===== src/rtl/router_nport.sv =====
// router_nport -- N-port bit-serial packet router.
// Each input shifts in an ADDR_W-bit destination address (LSB first). It then requests
// that output and, once granted, forwards its payload to it with one cycle of latency.
// Each output has an arbiter. The winner keeps ownership of the output until its frame drops.
//
// Build option: define ROUTER_RR_EN to select round-robin arbitration per output.
// When it is undefined, arbitration is fixed priority (the lowest input index wins) and
// no round-robin pointers exist.
//
// Input FSM states:
//   state  | meaning
//   S_IDLE | waiting for frame; the first frame cycle carries address bit 0
//   S_ADDR | shifting in the remaining address bits
//   S_REQ  | address valid, requesting output r_addr
//   S_FWD  | owns output r_addr, copying frame/valid/data through
//   S_DROP | address out of range, discarding until the frame drops
module router_nport #(
  parameter int N_PORTS = 4
) (
  input  logic               clk,
  input  logic               reset_n,
  input  logic [N_PORTS-1:0] i_frame,
  input  logic [N_PORTS-1:0] i_valid,
  input  logic [N_PORTS-1:0] i_data,
  output logic [N_PORTS-1:0] o_grant,
  output logic [N_PORTS-1:0] o_frame,
  output logic [N_PORTS-1:0] o_valid,
  output logic [N_PORTS-1:0] o_data
);

  localparam int ADDR_W = (N_PORTS > 2) ? $clog2(N_PORTS) : 1;

  typedef enum logic [2:0] {
    S_IDLE = 3'd0,
    S_ADDR = 3'd1,
    S_REQ  = 3'd2,
    S_FWD  = 3'd3,
    S_DROP = 3'd4
  } state_t;

  // per-input state
  state_t            r_state     [N_PORTS];
  state_t            w_state_nxt [N_PORTS];
  logic [ADDR_W-1:0] r_addr      [N_PORTS];
  logic [ADDR_W-1:0] r_bitcnt    [N_PORTS];
  logic [ADDR_W-1:0] w_addr_new  [N_PORTS];
  logic [N_PORTS-1:0] w_addr_last;
  logic [N_PORTS-1:0] w_addr_ok;
  logic [N_PORTS-1:0] w_won;
  logic [N_PORTS-1:0] r_grant;

  // per-output arbitration and ownership; w_req[j][i] means input i requests output j
  logic [N_PORTS-1:0] w_req       [N_PORTS];
  logic [N_PORTS-1:0] w_win_vld;
  logic [ADDR_W-1:0]  w_win_idx   [N_PORTS];
  logic [N_PORTS-1:0] r_owned;
  logic [ADDR_W-1:0]  r_owner     [N_PORTS];
  int                 w_base;
`ifdef ROUTER_RR_EN
  logic [ADDR_W-1:0]  r_ptr       [N_PORTS];
`endif

  // registered output lanes
  logic [N_PORTS-1:0] r_frame;
  logic [N_PORTS-1:0] r_valid;
  logic [N_PORTS-1:0] r_data;

  function automatic int cand(input int base, input int off);
    return (base + off) % N_PORTS;
  endfunction

  // Insert this cycle's data bit into the address and flag the last address bit.
  always_comb begin
    for (int i = 0; i < N_PORTS; i++) begin
      w_addr_new[i]  = '0;
      w_addr_last[i] = 1'b0;
      if (r_state[i] == S_IDLE) begin
        w_addr_new[i][0] = i_data[i];
        w_addr_last[i]   = (ADDR_W == 1);
      end else begin
        w_addr_new[i]              = r_addr[i];
        w_addr_new[i][r_bitcnt[i]] = i_data[i];
        w_addr_last[i]             = (r_bitcnt[i] == ADDR_W'(ADDR_W - 1));
      end
      w_addr_ok[i] = (int'(w_addr_new[i]) < N_PORTS);
    end
  end

  // Request matrix: an input requests only while in REQ with its frame still high.
  always_comb begin
    for (int j = 0; j < N_PORTS; j++) begin
      w_req[j] = '0;
      for (int i = 0; i < N_PORTS; i++) begin
        w_req[j][i] = (r_state[i] == S_REQ) && i_frame[i] && (r_addr[i] == ADDR_W'(j));
      end
    end
  end

  // Per-output arbiter; an output owned before this edge takes no new winner.
  always_comb begin
    w_base = 0;
    for (int j = 0; j < N_PORTS; j++) begin
      w_win_vld[j] = 1'b0;
      w_win_idx[j] = '0;
`ifdef ROUTER_RR_EN
      w_base = int'(r_ptr[j]);
`else
      w_base = 0;
`endif
      if (!r_owned[j]) begin
        for (int off = 0; off < N_PORTS; off++) begin
          if (!w_win_vld[j] && w_req[j][cand(w_base, off)]) begin
            w_win_vld[j] = 1'b1;
            w_win_idx[j] = ADDR_W'(cand(w_base, off));
          end
        end
      end
    end
  end

  // Fold the per-output winners back onto the inputs.
  always_comb begin
    for (int i = 0; i < N_PORTS; i++) begin
      w_won[i] = 1'b0;
      for (int j = 0; j < N_PORTS; j++) begin
        if (w_win_vld[j] && (w_win_idx[j] == ADDR_W'(i))) begin
          w_won[i] = 1'b1;
        end
      end
    end
  end

  // Input FSM next-state logic.
  always_comb begin
    for (int i = 0; i < N_PORTS; i++) begin
      w_state_nxt[i] = r_state[i];
      case (r_state[i])
        S_IDLE: begin
          if (i_frame[i]) begin
            if (!w_addr_last[i])    w_state_nxt[i] = S_ADDR;
            else if (w_addr_ok[i])  w_state_nxt[i] = S_REQ;
            else                    w_state_nxt[i] = S_DROP;
          end
        end
        S_ADDR: begin
          if (!i_frame[i])          w_state_nxt[i] = S_IDLE;
          else if (w_addr_last[i])  w_state_nxt[i] = w_addr_ok[i] ? S_REQ : S_DROP;
        end
        S_REQ: begin
          if (!i_frame[i])          w_state_nxt[i] = S_IDLE;
          else if (w_won[i])        w_state_nxt[i] = S_FWD;
        end
        S_FWD, S_DROP: begin
          if (!i_frame[i])          w_state_nxt[i] = S_IDLE;
        end
        default:                    w_state_nxt[i] = S_IDLE;
      endcase
    end
  end

  // Input FSM state register.
  always_ff @(posedge clk) begin
    for (int i = 0; i < N_PORTS; i++) begin
      if (!reset_n) r_state[i] <= S_IDLE;
      else          r_state[i] <= w_state_nxt[i];
    end
  end

  // Address shift register, saturating bit counter and per-input grant.
  always_ff @(posedge clk) begin
    for (int i = 0; i < N_PORTS; i++) begin
      if (!reset_n) begin
        r_addr[i]   <= '0;
        r_bitcnt[i] <= '0;
        r_grant[i]  <= 1'b0;
      end else begin
        if (i_frame[i] && (r_state[i] == S_IDLE)) begin
          r_addr[i]   <= w_addr_new[i];
          r_bitcnt[i] <= (ADDR_W > 1) ? ADDR_W'(1) : '0;
        end else if (i_frame[i] && (r_state[i] == S_ADDR)) begin
          r_addr[i] <= w_addr_new[i];
          if (!w_addr_last[i]) r_bitcnt[i] <= r_bitcnt[i] + 1'b1;
        end
        r_grant[i] <= (w_state_nxt[i] == S_FWD);
      end
    end
  end

  // Output ownership: release when the owner's frame drops, otherwise accept a winner.
  always_ff @(posedge clk) begin
    for (int j = 0; j < N_PORTS; j++) begin
      if (!reset_n) begin
        r_owned[j] <= 1'b0;
        r_owner[j] <= '0;
`ifdef ROUTER_RR_EN
        r_ptr[j]   <= '0;
`endif
      end else if (r_owned[j]) begin
        if (!i_frame[r_owner[j]]) r_owned[j] <= 1'b0;
      end else if (w_win_vld[j]) begin
        r_owned[j] <= 1'b1;
        r_owner[j] <= w_win_idx[j];
`ifdef ROUTER_RR_EN
        r_ptr[j]   <= ADDR_W'((int'(w_win_idx[j]) + 1) % N_PORTS);
`endif
      end
    end
  end

  // Registered payload copy from the owning input; lanes go idle when the frame drops.
  always_ff @(posedge clk) begin
    for (int j = 0; j < N_PORTS; j++) begin
      if (!reset_n) begin
        r_frame[j] <= 1'b0;
        r_valid[j] <= 1'b0;
        r_data[j]  <= 1'b0;
      end else if (r_owned[j] && i_frame[r_owner[j]]) begin
        r_frame[j] <= 1'b1;
        r_valid[j] <= i_valid[r_owner[j]];
        r_data[j]  <= i_data[r_owner[j]];
      end else begin
        r_frame[j] <= 1'b0;
        r_valid[j] <= 1'b0;
        r_data[j]  <= 1'b0;
      end
    end
  end

  assign o_grant = r_grant;
  assign o_frame = r_frame;
  assign o_valid = r_valid;
  assign o_data  = r_data;

endmodule

===== config.mk =====
export PLATFORM = ihp-sg13g2
export DESIGN_NAME = router_nport
export DESIGN_NICKNAME = d
export VERILOG_FILES = /design/src/rtl/router_nport.sv
export SDC_FILE = /design/constraint.sdc
export NUM_CORES = 1
export LEC_CHECK = 0
export BUFFER_PORTS_ARGS = -buffer_cell sg13g2_buf_4
export CAP_MARGIN = 20
export CORE_MARGIN = 35
export CORE_UTILIZATION = 30
export DETAILED_ROUTE_END_ITERATION = 12
export GPL_TIMING_DRIVEN = 0
export PLACE_DENSITY = 0.54
export SETUP_SLACK_MARGIN = 0.05
export SLEW_MARGIN = 20
export SYNTH_ARGS = -nofsm -noshare
export SYNTH_HDL_FRONTEND = slang
export SYNTH_SLANG_ARGS = --single-unit

===== constraint.sdc =====
create_clock -name clk -period 1.4 [get_ports clk]
set_clock_uncertainty 0.1 [all_clocks]
set_input_delay 0.28 -clock clk [delete_from_list [all_inputs] [get_ports clk]]
set_output_delay 0.28 -clock clk [all_outputs]
set_load 0.03 [all_outputs]

==> reports/qor.txt, run 1 <==
status = finished, final reports clean
post-synthesis cell type count = 34
drt total wl = 12200 µm
cell mode on critical path = nor4_2
crit-path cells = buf_16 > buf_16 > nand2b_2 > buf_1 > nor4_2 > nor4_2 > nor4_2 > a21oi_1
Inst Count DP = 444
main flop type after synthesis = dfrbpq_1
WP buf/inv = 3
Die ar. = 0.0439 mm²
Worst setup EP type = flip-flop
remaining antenna violation count after routing = 0
H-tree levels = 3
Fillers = 1202
Layout area overhead = 25.6%
slew at the pin with the worst max-slew slack = 365 ps
WP data arrival = 1290 ps
routability cong. = 0.499
Hold Crit Class = in2reg
area share of the largest cell type after synthesis = 47.0%
register area share after synthesis = 47.0%
die width = 209 µm
f_max = 746 MHz
Num CTS Buffers = 9
initial DRC count = 100
initial core utilization = 30.8%
hold buffers post-CTS = 0
hpwl dp = 9500 µm
initial antenna violation count = 0
CP Max Fanout = 5
cell area after layout = 0.00733 mm²
part of the cycle the worst path needs = 95.7%
max_cap viols = 0
CP startpoint kind = flip-flop
YS warnings = 1
Hold Fails Final Rpt = 0
number of tapcells = 0
slowest CP cell = nor4_2
vias in the first global route = 2893
PD cells = 452 mW/mm²
cells after synthesis = 354
Rows = 36
GRT Residual Overflow = 0
FF+latch count, synth = 56
synthesized area = 0.00584 mm²
TNS Setup = 0 ps
Data required, critical path = 1350 ps
Die Ht = 209 µm
largest net degree at the start of global routing = 9
Reg2Reg Launch Point = r_state[1][0]
area leader, netlist = dfrbpq_1
Post-DP Area = 0.00670 mm²
fin crit period = 1340 ps
Crit Path Class = reg2reg
Vias/cell = 6.01
DRT Pass-1 Iters = 4
Post-Layout Cell Count = 472
top post-synthesis cells by area = dfrbpq_1 (47%), mux4_1 (5.2%), nor2_1 (5.0%), a21oi_1 (4.4%), o21ai_1 (3.9%)
worst skew pair latency = 180 ps
P_leak = 759 nW
n_diodes = 0
All-Layer GR Usage = 3.76%
CTS tree = built
RSZ-0062 raised after global routing = yes
critical path launch point = r_state[1][0]
core area = 0.0189 mm²
end point of the critical path = r_state[2][0]
Worst path top cell family by delay = simple AND/OR/NAND/NOR gates
Max clock buf depth = 2
DRC = 0
first-pass GRT wire length = 19100 µm
IO Count = 30
clock transition at the registers of the reported paths = 30 ps
root buf cell = buf_8
Synth Area per Inst = 16.5 µm²
via count = 2835
Final Setup Violations = 0
Slew headroom = 85.4%
r2r setup slk = 60 ps
Layout Nets = 488
fin. max-slew vios = 0
share of layout cells above drive strength 1 = 19.3%
Worst R2R End = r_state[2][0]
Power, Total = 3.31 mW
Stages on worst setup path = 8
max-fanout violation count = 0
WL per Instance = 25.8 µm
max incr delay on CP = 220 ps
worst-case reg-to-reg path depth = 8
port bufs = 29
maximum VDD drop = 2.29 mV
clock sink total = 56
synth_stat cells, drive strengths merged (4+ instances only):
master,number
dfrbpq,56
nor2,40
a21oi,28
nand2,27
nor4,26
o21ai,25
inv,24
and2,15
nand2b,14
nand4,14
nor3,13
buf,12
nor2b,11
a22oi,8
mux4,8
a21o,5
a221oi,5
and3,5
nand3,5
and4,4
layout make-up:
type                    instances  area (µm²)  area share [%]
tie cells                      56         406            5.54
flip-flops and latches         56        2750            37.5
clock buffers                   9         212            2.90
plain buffers                  11         149            2.03
multi-input cells             261        2940            40.1
inverters                      24         131            1.78
repair buffers                 55         744            10.1
stage by stage:
stage          setup WS, ps  hold slack (ps)  utilization (%)
3_3_place_gp          -87.9              188             35.1
4_1_cts                48.0              168             37.1
2_1_floorplan           239              171                -
5_1_grt               -7.41              171             38.7
6_report               59.7              181             38.7
3_5_place_dp           -149              192             35.4
repair_timing:
item | 4_1_cts | 5_1_grt
setup buffers | 8 | 12
endpoints found under the setup margin | 11 | 24
cloned | 0 | 0
resized for setup | 7 | 26
pin swaps | 8 | 19
cells by family (layout without fill, tap and decap cells):
| group | after synthesis | in the layout | share of synthesized area (%) |
|---|---|---|---|
| and+or+nand+nor | 180 | 180 | 30.2 |
| AOI/OAI and AO/OA | 71 | 71 | 12.1 |
| DFF | 56 | 56 | 47.0 |
| buffers and inverters | 36 | 99 | 4.82 |
| muxes | 10 | 10 | 5.84 |
| other | 1 | 56 | 0.124 |
worst min-delay path, delay by kind of cell:
family	cells	cell delay [ps]
buf+inv	1	60
simple gates	2	90
sequential cells by signal, summed over array words and instances, names as in the netlist:
signal	count
o_data	4
o_frame	4
r_owner	8
o_valid	4
r_owned	4
r_bitcnt	8
o_grant	4
r_state	12
r_addr	8
layout by cell type, fill, tap and decap left out, types with 11 or more instances in the layout:
| cell type | instances |
|---|---|
| tiehi | 56 |
| buf_4 | 32 |
| dfrbpq_1 | 53 |
| nand4_1 | 14 |
| buf_8 | 12 |
| buf_1 | 18 |
| nor3_1 | 11 |
| inv_1 | 24 |
| nand2_1 | 26 |
| o21ai_1 | 25 |
| nor4_2 | 18 |
| nor2_1 | 38 |
| a21oi_1 | 26 |
| nand2b_1 | 12 |
| and2_1 | 15 |
metal layers:
layer   track usage [%]  wire length (µm)
Metal2             8.71              6110
Metal3             6.53              5620
Metal4                0               419
Metal5                0                31
power by group:
group	total (mW)	internal [mW]	switching [mW]
clock	0.859	0.474	0.385
sequential	2.22	2.20	0.0230
combinational	0.229	0.103	0.126
how the worst min path moves through the flow:
stage	start	end	slack, ps	cells after the start
6_report	i_frame[3]	r_state[3][1]	180	3
5_1_grt	i_frame[3]	r_state[3][1]	170	3
4_1_cts	i_frame[3]	r_state[3][1]	170	3
3_5_place_dp	r_state[1][2]	r_state[1][1]	190	1
3_3_place_gp	r_state[1][2]	r_state[1][1]	190	1
2_1_floorplan	r_state[1][2]	r_state[1][1]	170	1
Note: power is estimated with default switching activity, not from simulation.
==> inputs of run 2 (changes only) <==
- ABC_AREA: unset -> 1
==> run 2 against run 1 <==
- the flow now finishes with violations (setup timing)
- largest power group unchanged
- setup slack worse by 90 ps
- non-clock buffer count fell by 3
- die area fell by 0.17%
- flip-flop and latch count unchanged
- register-to-register slack worse by 90 ps
- critical endpoint is now r_state[3][0]
- clock power rose by 2%
- fmax shrank 6.3%
==> reports/qor.txt, run 2 <==
CTS tree = built (unchanged)
slew at the pin with the worst max-slew slack = 264 ps (was 365 ps)
Data required, critical path = 1360 ps (was 1350 ps)
FF+latch count, synth = 56 (unchanged)
Worst path top cell family by delay = simple AND/OR/NAND/NOR gates (unchanged)
Final Setup Violations = 3 (was 0)
Post-DP Area = 0.00669 mm² (was 0.00670 mm²)
Post-Layout Cell Count = 546 (was 472)
clock transition at the registers of the reported paths = 30 ps (about the same)
CP Max Fanout = 4 (was 5)
cells after synthesis = 429 (was 354)
initial core utilization = 30.7% (was 30.8%)
slowest CP cell = nor4_2 (unchanged)
failing checks = setup timing
Stages on worst setup path = 12 (was 8)
synth cell count leaders = inv_1 (73), a21oi_1 (62), dfrbpq_1 (56), o21ai_1 (52), nor2_1 (46) (was dfrbpq_1 (56), nor2_1 (40), a21oi_1 (28), nand2_1 (27), o21ai_1 (25))
f_max = 699 MHz (was 746 MHz)
GRT Residual Overflow = 0 (unchanged)
area leader, netlist = dfrbpq_1 (unchanged)
WHS = 170 ps (was 181 ps)
Hold Crit Class = in2reg (unchanged)
cell area after layout = 0.00720 mm² (was 0.00733 mm²)
worst skew pair latency = 180 ps (about the same)
H-tree levels = 3 (unchanged)
top post-synthesis cells by area = dfrbpq_1 (47%), a21oi_1 (9.7%), o21ai_1 (8.1%), inv_1 (6.8%), nor2_1 (5.7%) (was dfrbpq_1 (47%), mux4_1 (5.2%), nor2_1 (5.0%), a21oi_1 (4.4%), o21ai_1 (3.9%))
root buf cell = buf_8 (unchanged)
post-synthesis cell type count = 27 (was 34)
wire length on Metal3 = 5590 µm (was 5620 µm)
PD cells = 460 mW/mm² (was 452 mW/mm²)
CP startpoint kind = flip-flop (unchanged)
drt total wl = 12600 µm (was 12200 µm)
area share of the largest cell type after synthesis = 47.1% (was 47.0%)
Hold Fails Final Rpt = 0 (unchanged)
cell mode on critical path = nand2_2 (was nor4_2)
max reg flops = 12 (unchanged)
Worst setup EP type = flip-flop (unchanged)
WP data arrival = 1390 ps (was 1290 ps)
maximum VDD drop = 4.61 mV (was 2.29 mV)
DRT Pass-1 Iters = 4 (unchanged)
max_cap viols = 0 (unchanged)
IO Count = 30 (unchanged)
core area = 0.0189 mm² (unchanged)
setup slack after layout = -30.0 ps (was 59.7 ps)
remaining antenna violation count after routing = 0 (unchanged)
status = finished with violations (was finished, final reports clean)
WP buf/inv = 3 (unchanged)
part of the cycle the worst path needs = 102% (was 95.7%)
DRC = 0 (unchanged)
Place WS = -445 ps (was -149 ps)
hold buffers post-CTS = 0 (unchanged)
Max clock buf depth = 2 (unchanged)
Layout area overhead = 23.6% (was 25.6%)
fin. max-slew vios = 0 (unchanged)
routability cong. = 0.500 (was 0.499)
Metal4 wire len = 536 µm (was 419 µm)
Layout Nets = 562 (was 488)
via count = 3167 (was 2835)
max incr delay on CP = 220 ps (about the same)
Die Ht = 209 µm (about the same)
Biggest register = r_state (unchanged)
worst-case reg-to-reg path depth = 12 (was 8)
YS warnings = 1 (unchanged)
synthesized area = 0.00582 mm² (was 0.00584 mm²)
die width = 209 µm (about the same)
commonest non-fill, non-tap cells in the layout = inv_1 (68), a21oi_1 (58), tiehi (56) (was tiehi (56), dfrbpq_1 (53), nor2_1 (38))
count leader, synth = inv_1 (was dfrbpq_1)
RSZ-0062 raised after global routing = yes (unchanged)
Rows = 36 (unchanged)
hpwl dp = 9950 µm (was 9500 µm)
Crit Path Class = reg2reg (unchanged)
Fillers = 1256 (was 1202)
Slew headroom = 89.5% (was 85.4%)
max-fanout violation count = 0 (unchanged)
initial antenna violation count = 0 (unchanged)
fin crit period = 1430 ps (was 1340 ps)
clock sink total = 56 (unchanged)
WL per Instance = 23.2 µm (was 25.8 µm)
final core occ = 38.0% (was 38.7%)
main flop type after synthesis = dfrbpq_1 (unchanged)
number of tapcells = 0 (unchanged)
leading cell type in the layout, fill and taps excluded = inv_1 (was tiehi)
first-pass GRT wire length = 19500 µm (was 19100 µm)
share of layout cells above drive strength 1 = 19.2% (was 19.3%)
largest net degree at the start of global routing = 9 (unchanged)
All-Layer GR Usage = 3.85% (was 3.76%)
initial DRC count = 115 (was 100)
Inst Count DP = 521 (was 444)
Vias/cell = 5.80 (was 6.01)
port bufs = 28 (was 29)
Num CTS Buffers = 9 (unchanged)
crit-path cells = inv_4 > nand3_1 > buf_4 > nor4_2 > buf_1 > a21oi_2 > nor2_2 > nand2_2 > nor2b_2 > nand2_2 > nand2_2 > nand2_2 (was buf_16 > buf_16 > nand2b_2 > buf_1 > nor4_2 > nor4_2 > nor4_2 > a21oi_1)
Metal2 wire length = 6520 µm (was 6110 µm)
hold-critical path depth = 3 (unchanged)
n_diodes = 0 (unchanged)
vias in the first global route = 3025 (was 2893)
Die ar. = 0.0438 mm² (was 0.0439 mm²)
register area share after synthesis = 47.1% (was 47.0%)
P_leak = 758 nW (was 759 nW)
Synth Area per Inst = 13.6 µm² (was 16.5 µm²)
==> run 2: changes by cell type in the layout (fill, tap and decap cells not counted), moves of 10 or more <==
cell / before / now
a21oi_1: 26 / 58
inv_1: 24 / 68
nand4_1: 14 / 2
o21ai_1: 25 / 52
nand3_1: 5 / 31
nand2_1: 26 / 36
nor4_2: 18 / 1
and2_1: 15 / 1
nand2_2: 1 / 14
nor2_2: 2 / 13
==> run 2: worst paths after layout <==
kind                       from  slack [ps]             to
hold / removal       i_frame[1]         170  r_state[1][2]
setup / recovery  r_state[1][2]         -30  r_state[3][0]
setup reg to reg  r_state[1][2]         -30  r_state[3][0]
hold reg to reg   r_state[1][1]         170  r_state[1][2]
==> run 2: logic make-up after synthesis <==
group | count (synthesis) | synth area share, %
and+or+nand+nor | 163 | 24.2
AOI/OAI and AO/OA | 123 | 19.6
buffers and inverters | 85 | 8.79
DFF | 56 | 47.1
xor gates and xnor gates | 1 | 0.249
other | 1 | 0.125
==> run 2: where the power goes <==
group / switching (mW) / internal [mW]
combinational: 0.139 / 0.0698
clock: 0.400 / 0.474
sequential: 0.0208 / 2.21
total: 0.560 / 2.75
==> run 2: layout make-up <==
type	instances	area, µm²	share of cell area (%)
buffer	10	92.5	1.29
timing repair buffer	53	639	8.88
tie	56	406	5.65
inverter	75	428	5.95
multi-input combinational	287	2670	37.0
sequential	56	2750	38.3
clock buffer	9	212	2.95
==> run 2: routing by layer <==
metal	up-vias	share of wire, %	track usage, %
Metal1	1634	-	-
Metal2	1448	52	9.41
Metal3	85	44	6.25
Metal4	0	4.2	0.0682
Metal5	-	0	0
==> run 2: repair_timing <==
item,4_1_cts,5_1_grt
pin swaps,4,9
setup buffers,6,10
setup endpoints to repair,18,19
resized for setup,16,24
==> run 2: stage by stage <==
| step | power (mW) | TNS (ps) |
|---|---|---|
| finish | 3.31 | -58.8 |
| global route | 3.43 | -592 |
| CTS | 3.33 | 0 |
| detailed placement | 2.45 | -5010 |
| global placement | 2.44 | -2930 |
| floorplan | 2.37 | 0 |
==> run 2: tightest hold or removal path, stage by stage <==
cell and delay (ps):
buf_4 60, nand3_1 40, nor3_1 30
==> inputs of run 3 (changes only) <==
- MAX_ROUTING_LAYER: unset -> Metal4
==> run 3 against run 2 <==
- the flow still finishes with violations (setup timing)
- fmax rose by 0.28%
- sequential share of layout area barely moved
- worst hold slack improved by 0.86 ps
- core utilization barely moved
- global-route usage rose by 1.5 points
- first-iteration DRC count rose by 9.6%
- critical path depth did not move
- combinational power barely moved
- via count fell by 0.41%
- routed wire length barely moved
==> reports/qor.txt, run 3 (same netlist as run 2, synthesis figures left out) <==
failing checks = setup timing (unchanged)
crit-path cells = inv_4 > nand3_1 > buf_4 > nor4_2 > buf_1 > a21oi_2 > nor2_2 > nand2_2 > nor2b_2 > nand2_2 > nand2_2 > nand2_2 (unchanged)
largest net degree at the start of global routing = 9 (unchanged)
cell area after layout = 0.00720 mm² (about the same)
Biggest register = r_state (unchanged)
Worst path top cell family by delay = simple AND/OR/NAND/NOR gates (unchanged)
Metal4 wire len = 469 µm (was 536 µm)
worst skew pair latency = 180 ps (about the same)
Die Ht = 209 µm (unchanged)
Post-Layout Cell Count = 547 (was 546)
Crit Path Class = reg2reg (unchanged)
Metal2 wire length = 6630 µm (was 6520 µm)
CP Max Fanout = 4 (unchanged)
clock transition at the registers of the reported paths = 30 ps (about the same)
Rows = 36 (unchanged)
max incr delay on CP = 210 ps (was 220 ps)
remaining antenna violation count after routing = 0 (unchanged)
Final Setup Violations = 2 (was 3)
hpwl dp = 9950 µm (unchanged)
hold-critical path depth = 3 (unchanged)
Inst Count DP = 521 (unchanged)
status = finished with violations (unchanged)
max-fanout violation count = 0 (unchanged)
DRT Pass-1 Iters = 4 (unchanged)
number of tapcells = 0 (unchanged)
clock sink total = 56 (unchanged)
Vias/cell = 5.77 (was 5.80)
wire length on Metal3 = 5550 µm (was 5590 µm)
cell mode on critical path = nand2_2 (unchanged)
vias in the first global route = 3042 (was 3025)
Worst R2R End = r_state[3][0] (unchanged)
DRC = 0 (unchanged)
n_diodes = 0 (unchanged)
Slew headroom = 89.2% (was 89.5%)
All-Layer GR Usage = 5.32% (was 3.85%)
Post-DP Area = 0.00669 mm² (unchanged)
IO Count = 30 (unchanged)
Reg2Reg Launch Point = r_state[1][2] (unchanged)
via count = 3154 (was 3167)
f_max = 701 MHz (was 699 MHz)
fin crit period = 1430 ps (about the same)
GRT Residual Overflow = 0 (unchanged)
die width = 209 µm (unchanged)
initial core utilization = 30.7% (unchanged)
Data required, critical path = 1360 ps (about the same)
routability cong. = 0.617 (was 0.500)
share of layout cells above drive strength 1 = 19.2% (about the same)
worst-case reg-to-reg path depth = 12 (unchanged)
drt total wl = 12700 µm (was 12600 µm)
Die ar. = 0.0438 mm² (unchanged)
core area = 0.0189 mm² (unchanged)
CTS tree = built (unchanged)
RSZ-0062 raised after global routing = yes (unchanged)
PD cells = 459 mW/mm² (was 460 mW/mm²)
hold buffers post-CTS = 0 (unchanged)
CP startpoint kind = flip-flop (unchanged)
leading cell type in the layout, fill and taps excluded = inv_1 (unchanged)
fin. max-slew vios = 0 (unchanged)
Layout Nets = 563 (was 562)
max layer used = Metal4 (unchanged)
root buf cell = buf_8 (unchanged)
slew at the pin with the worst max-slew slack = 271 ps (was 264 ps)
final core occ = 38.0% (about the same)
Max clock buf depth = 2 (unchanged)
Num CTS Buffers = 9 (unchanged)
WP buf/inv = 3 (unchanged)
Hold Path Sink = r_state[1][2] (unchanged)
slowest CP cell = nor4_2 (unchanged)
max_cap viols = 0 (unchanged)
max reg flops = 12 (unchanged)
Hold Crit Class = in2reg (unchanged)
WL per Instance = 23.1 µm (was 23.2 µm)
maximum VDD drop = 4.55 mV (was 4.61 mV)
P_leak = 758 nW (about the same)
WP data arrival = 1390 ps (about the same)
H-tree levels = 3 (unchanged)
Layout area overhead = 23.7% (was 23.6%)
r2r setup slk = -30 ps (about the same)
commonest non-fill, non-tap cells in the layout = inv_1 (68), a21oi_1 (58), tiehi (56) (unchanged)
Hold Fails Final Rpt = 0 (unchanged)
port bufs = 28 (unchanged)
initial antenna violation count = 0 (unchanged)
initial DRC count = 126 (was 115)
part of the cycle the worst path needs = 102% (about the same)
first-pass GRT wire length = 19500 µm (about the same)
setup slack after layout = -26.0 ps (was -30.0 ps)
min-delay src = i_frame[1] (unchanged)
Worst setup EP type = flip-flop (unchanged)
[run 3: how the worst max path moves through the flow]
stage | endpoint | startpoint | cells past startpoint | slack, ps
2_1_floorplan | r_state[3][0] | i_frame[1] | 11 | 140
3_3_place_gp | o_grant[3] | i_frame[3] | 12 | -210
3_5_place_dp | o_grant[1] | reset_n | 7 | -440
4_1_cts | o_grant[3] | i_frame[3] | 12 | 50
5_1_grt | r_state[3][0] | r_state[1][2] | 12 | -120
6_report | r_state[3][0] | r_state[1][2] | 12 | -30
[run 3: report_power, final]
| part | internal [mW] | switching, mW |
|---|---|---|
| logic | 0.0698 | 0.139 |
| registers | 2.21 | 0.0207 |
| clock network | 0.474 | 0.396 |
| total | 2.75 | 0.556 |
[run 3: metal layers]
layer	vias to the layer above	GRT usage, %
Metal4	0	0.0682
Metal5	-	-
Metal1	1634	-
Metal3	71	6.25
Metal2	1449	9.40
[run 3: area by class of cell]
cell class | count | area [µm²]
Clock buffer | 9 | 212
Tie cell | 56 | 406
Inverter | 75 | 428
Buffer | 10 | 92.5
Fill cell | 1255 | 11700
Timing Repair Buffer | 54 | 646
Multi-Input combinational cell | 287 | 2670
Sequential cell | 56 | 2750
[run 3: repair_timing]
action,in CTS,in global routing
setup buffers,6,11
pin swaps,4,9
gates resized for setup,16,24
endpoints found under the setup margin,18,18
[run 3: worst reg2reg max path, stage by stage (launching register included)]
cell      delay [ps]
dfrbpq_2         190
inv_4             30
nand3_1           80
buf_4            100
nor4_2           210
buf_1            130
a21oi_2           40
nor2_2           120
nand2_2           70
nor2b_2           90
nand2_2           30
nand2_2           80
nand2_2           40
[run 3: metrics by stage]
step / setup slack (ps) / hold WS (ps) / setup TNS, ps / power [mW]
after floorplan: 139 / 159 / 0 / 2.37
after global placement: -212 / 178 / -2930 / 2.44
after detailed placement: -445 / 179 / -5010 / 2.45
after CTS: 51.0 / 154 / 0 / 3.33
after global routing: -117 / 156 / -607 / 3.43
final: -26.0 / 171 / -49.3 / 3.31
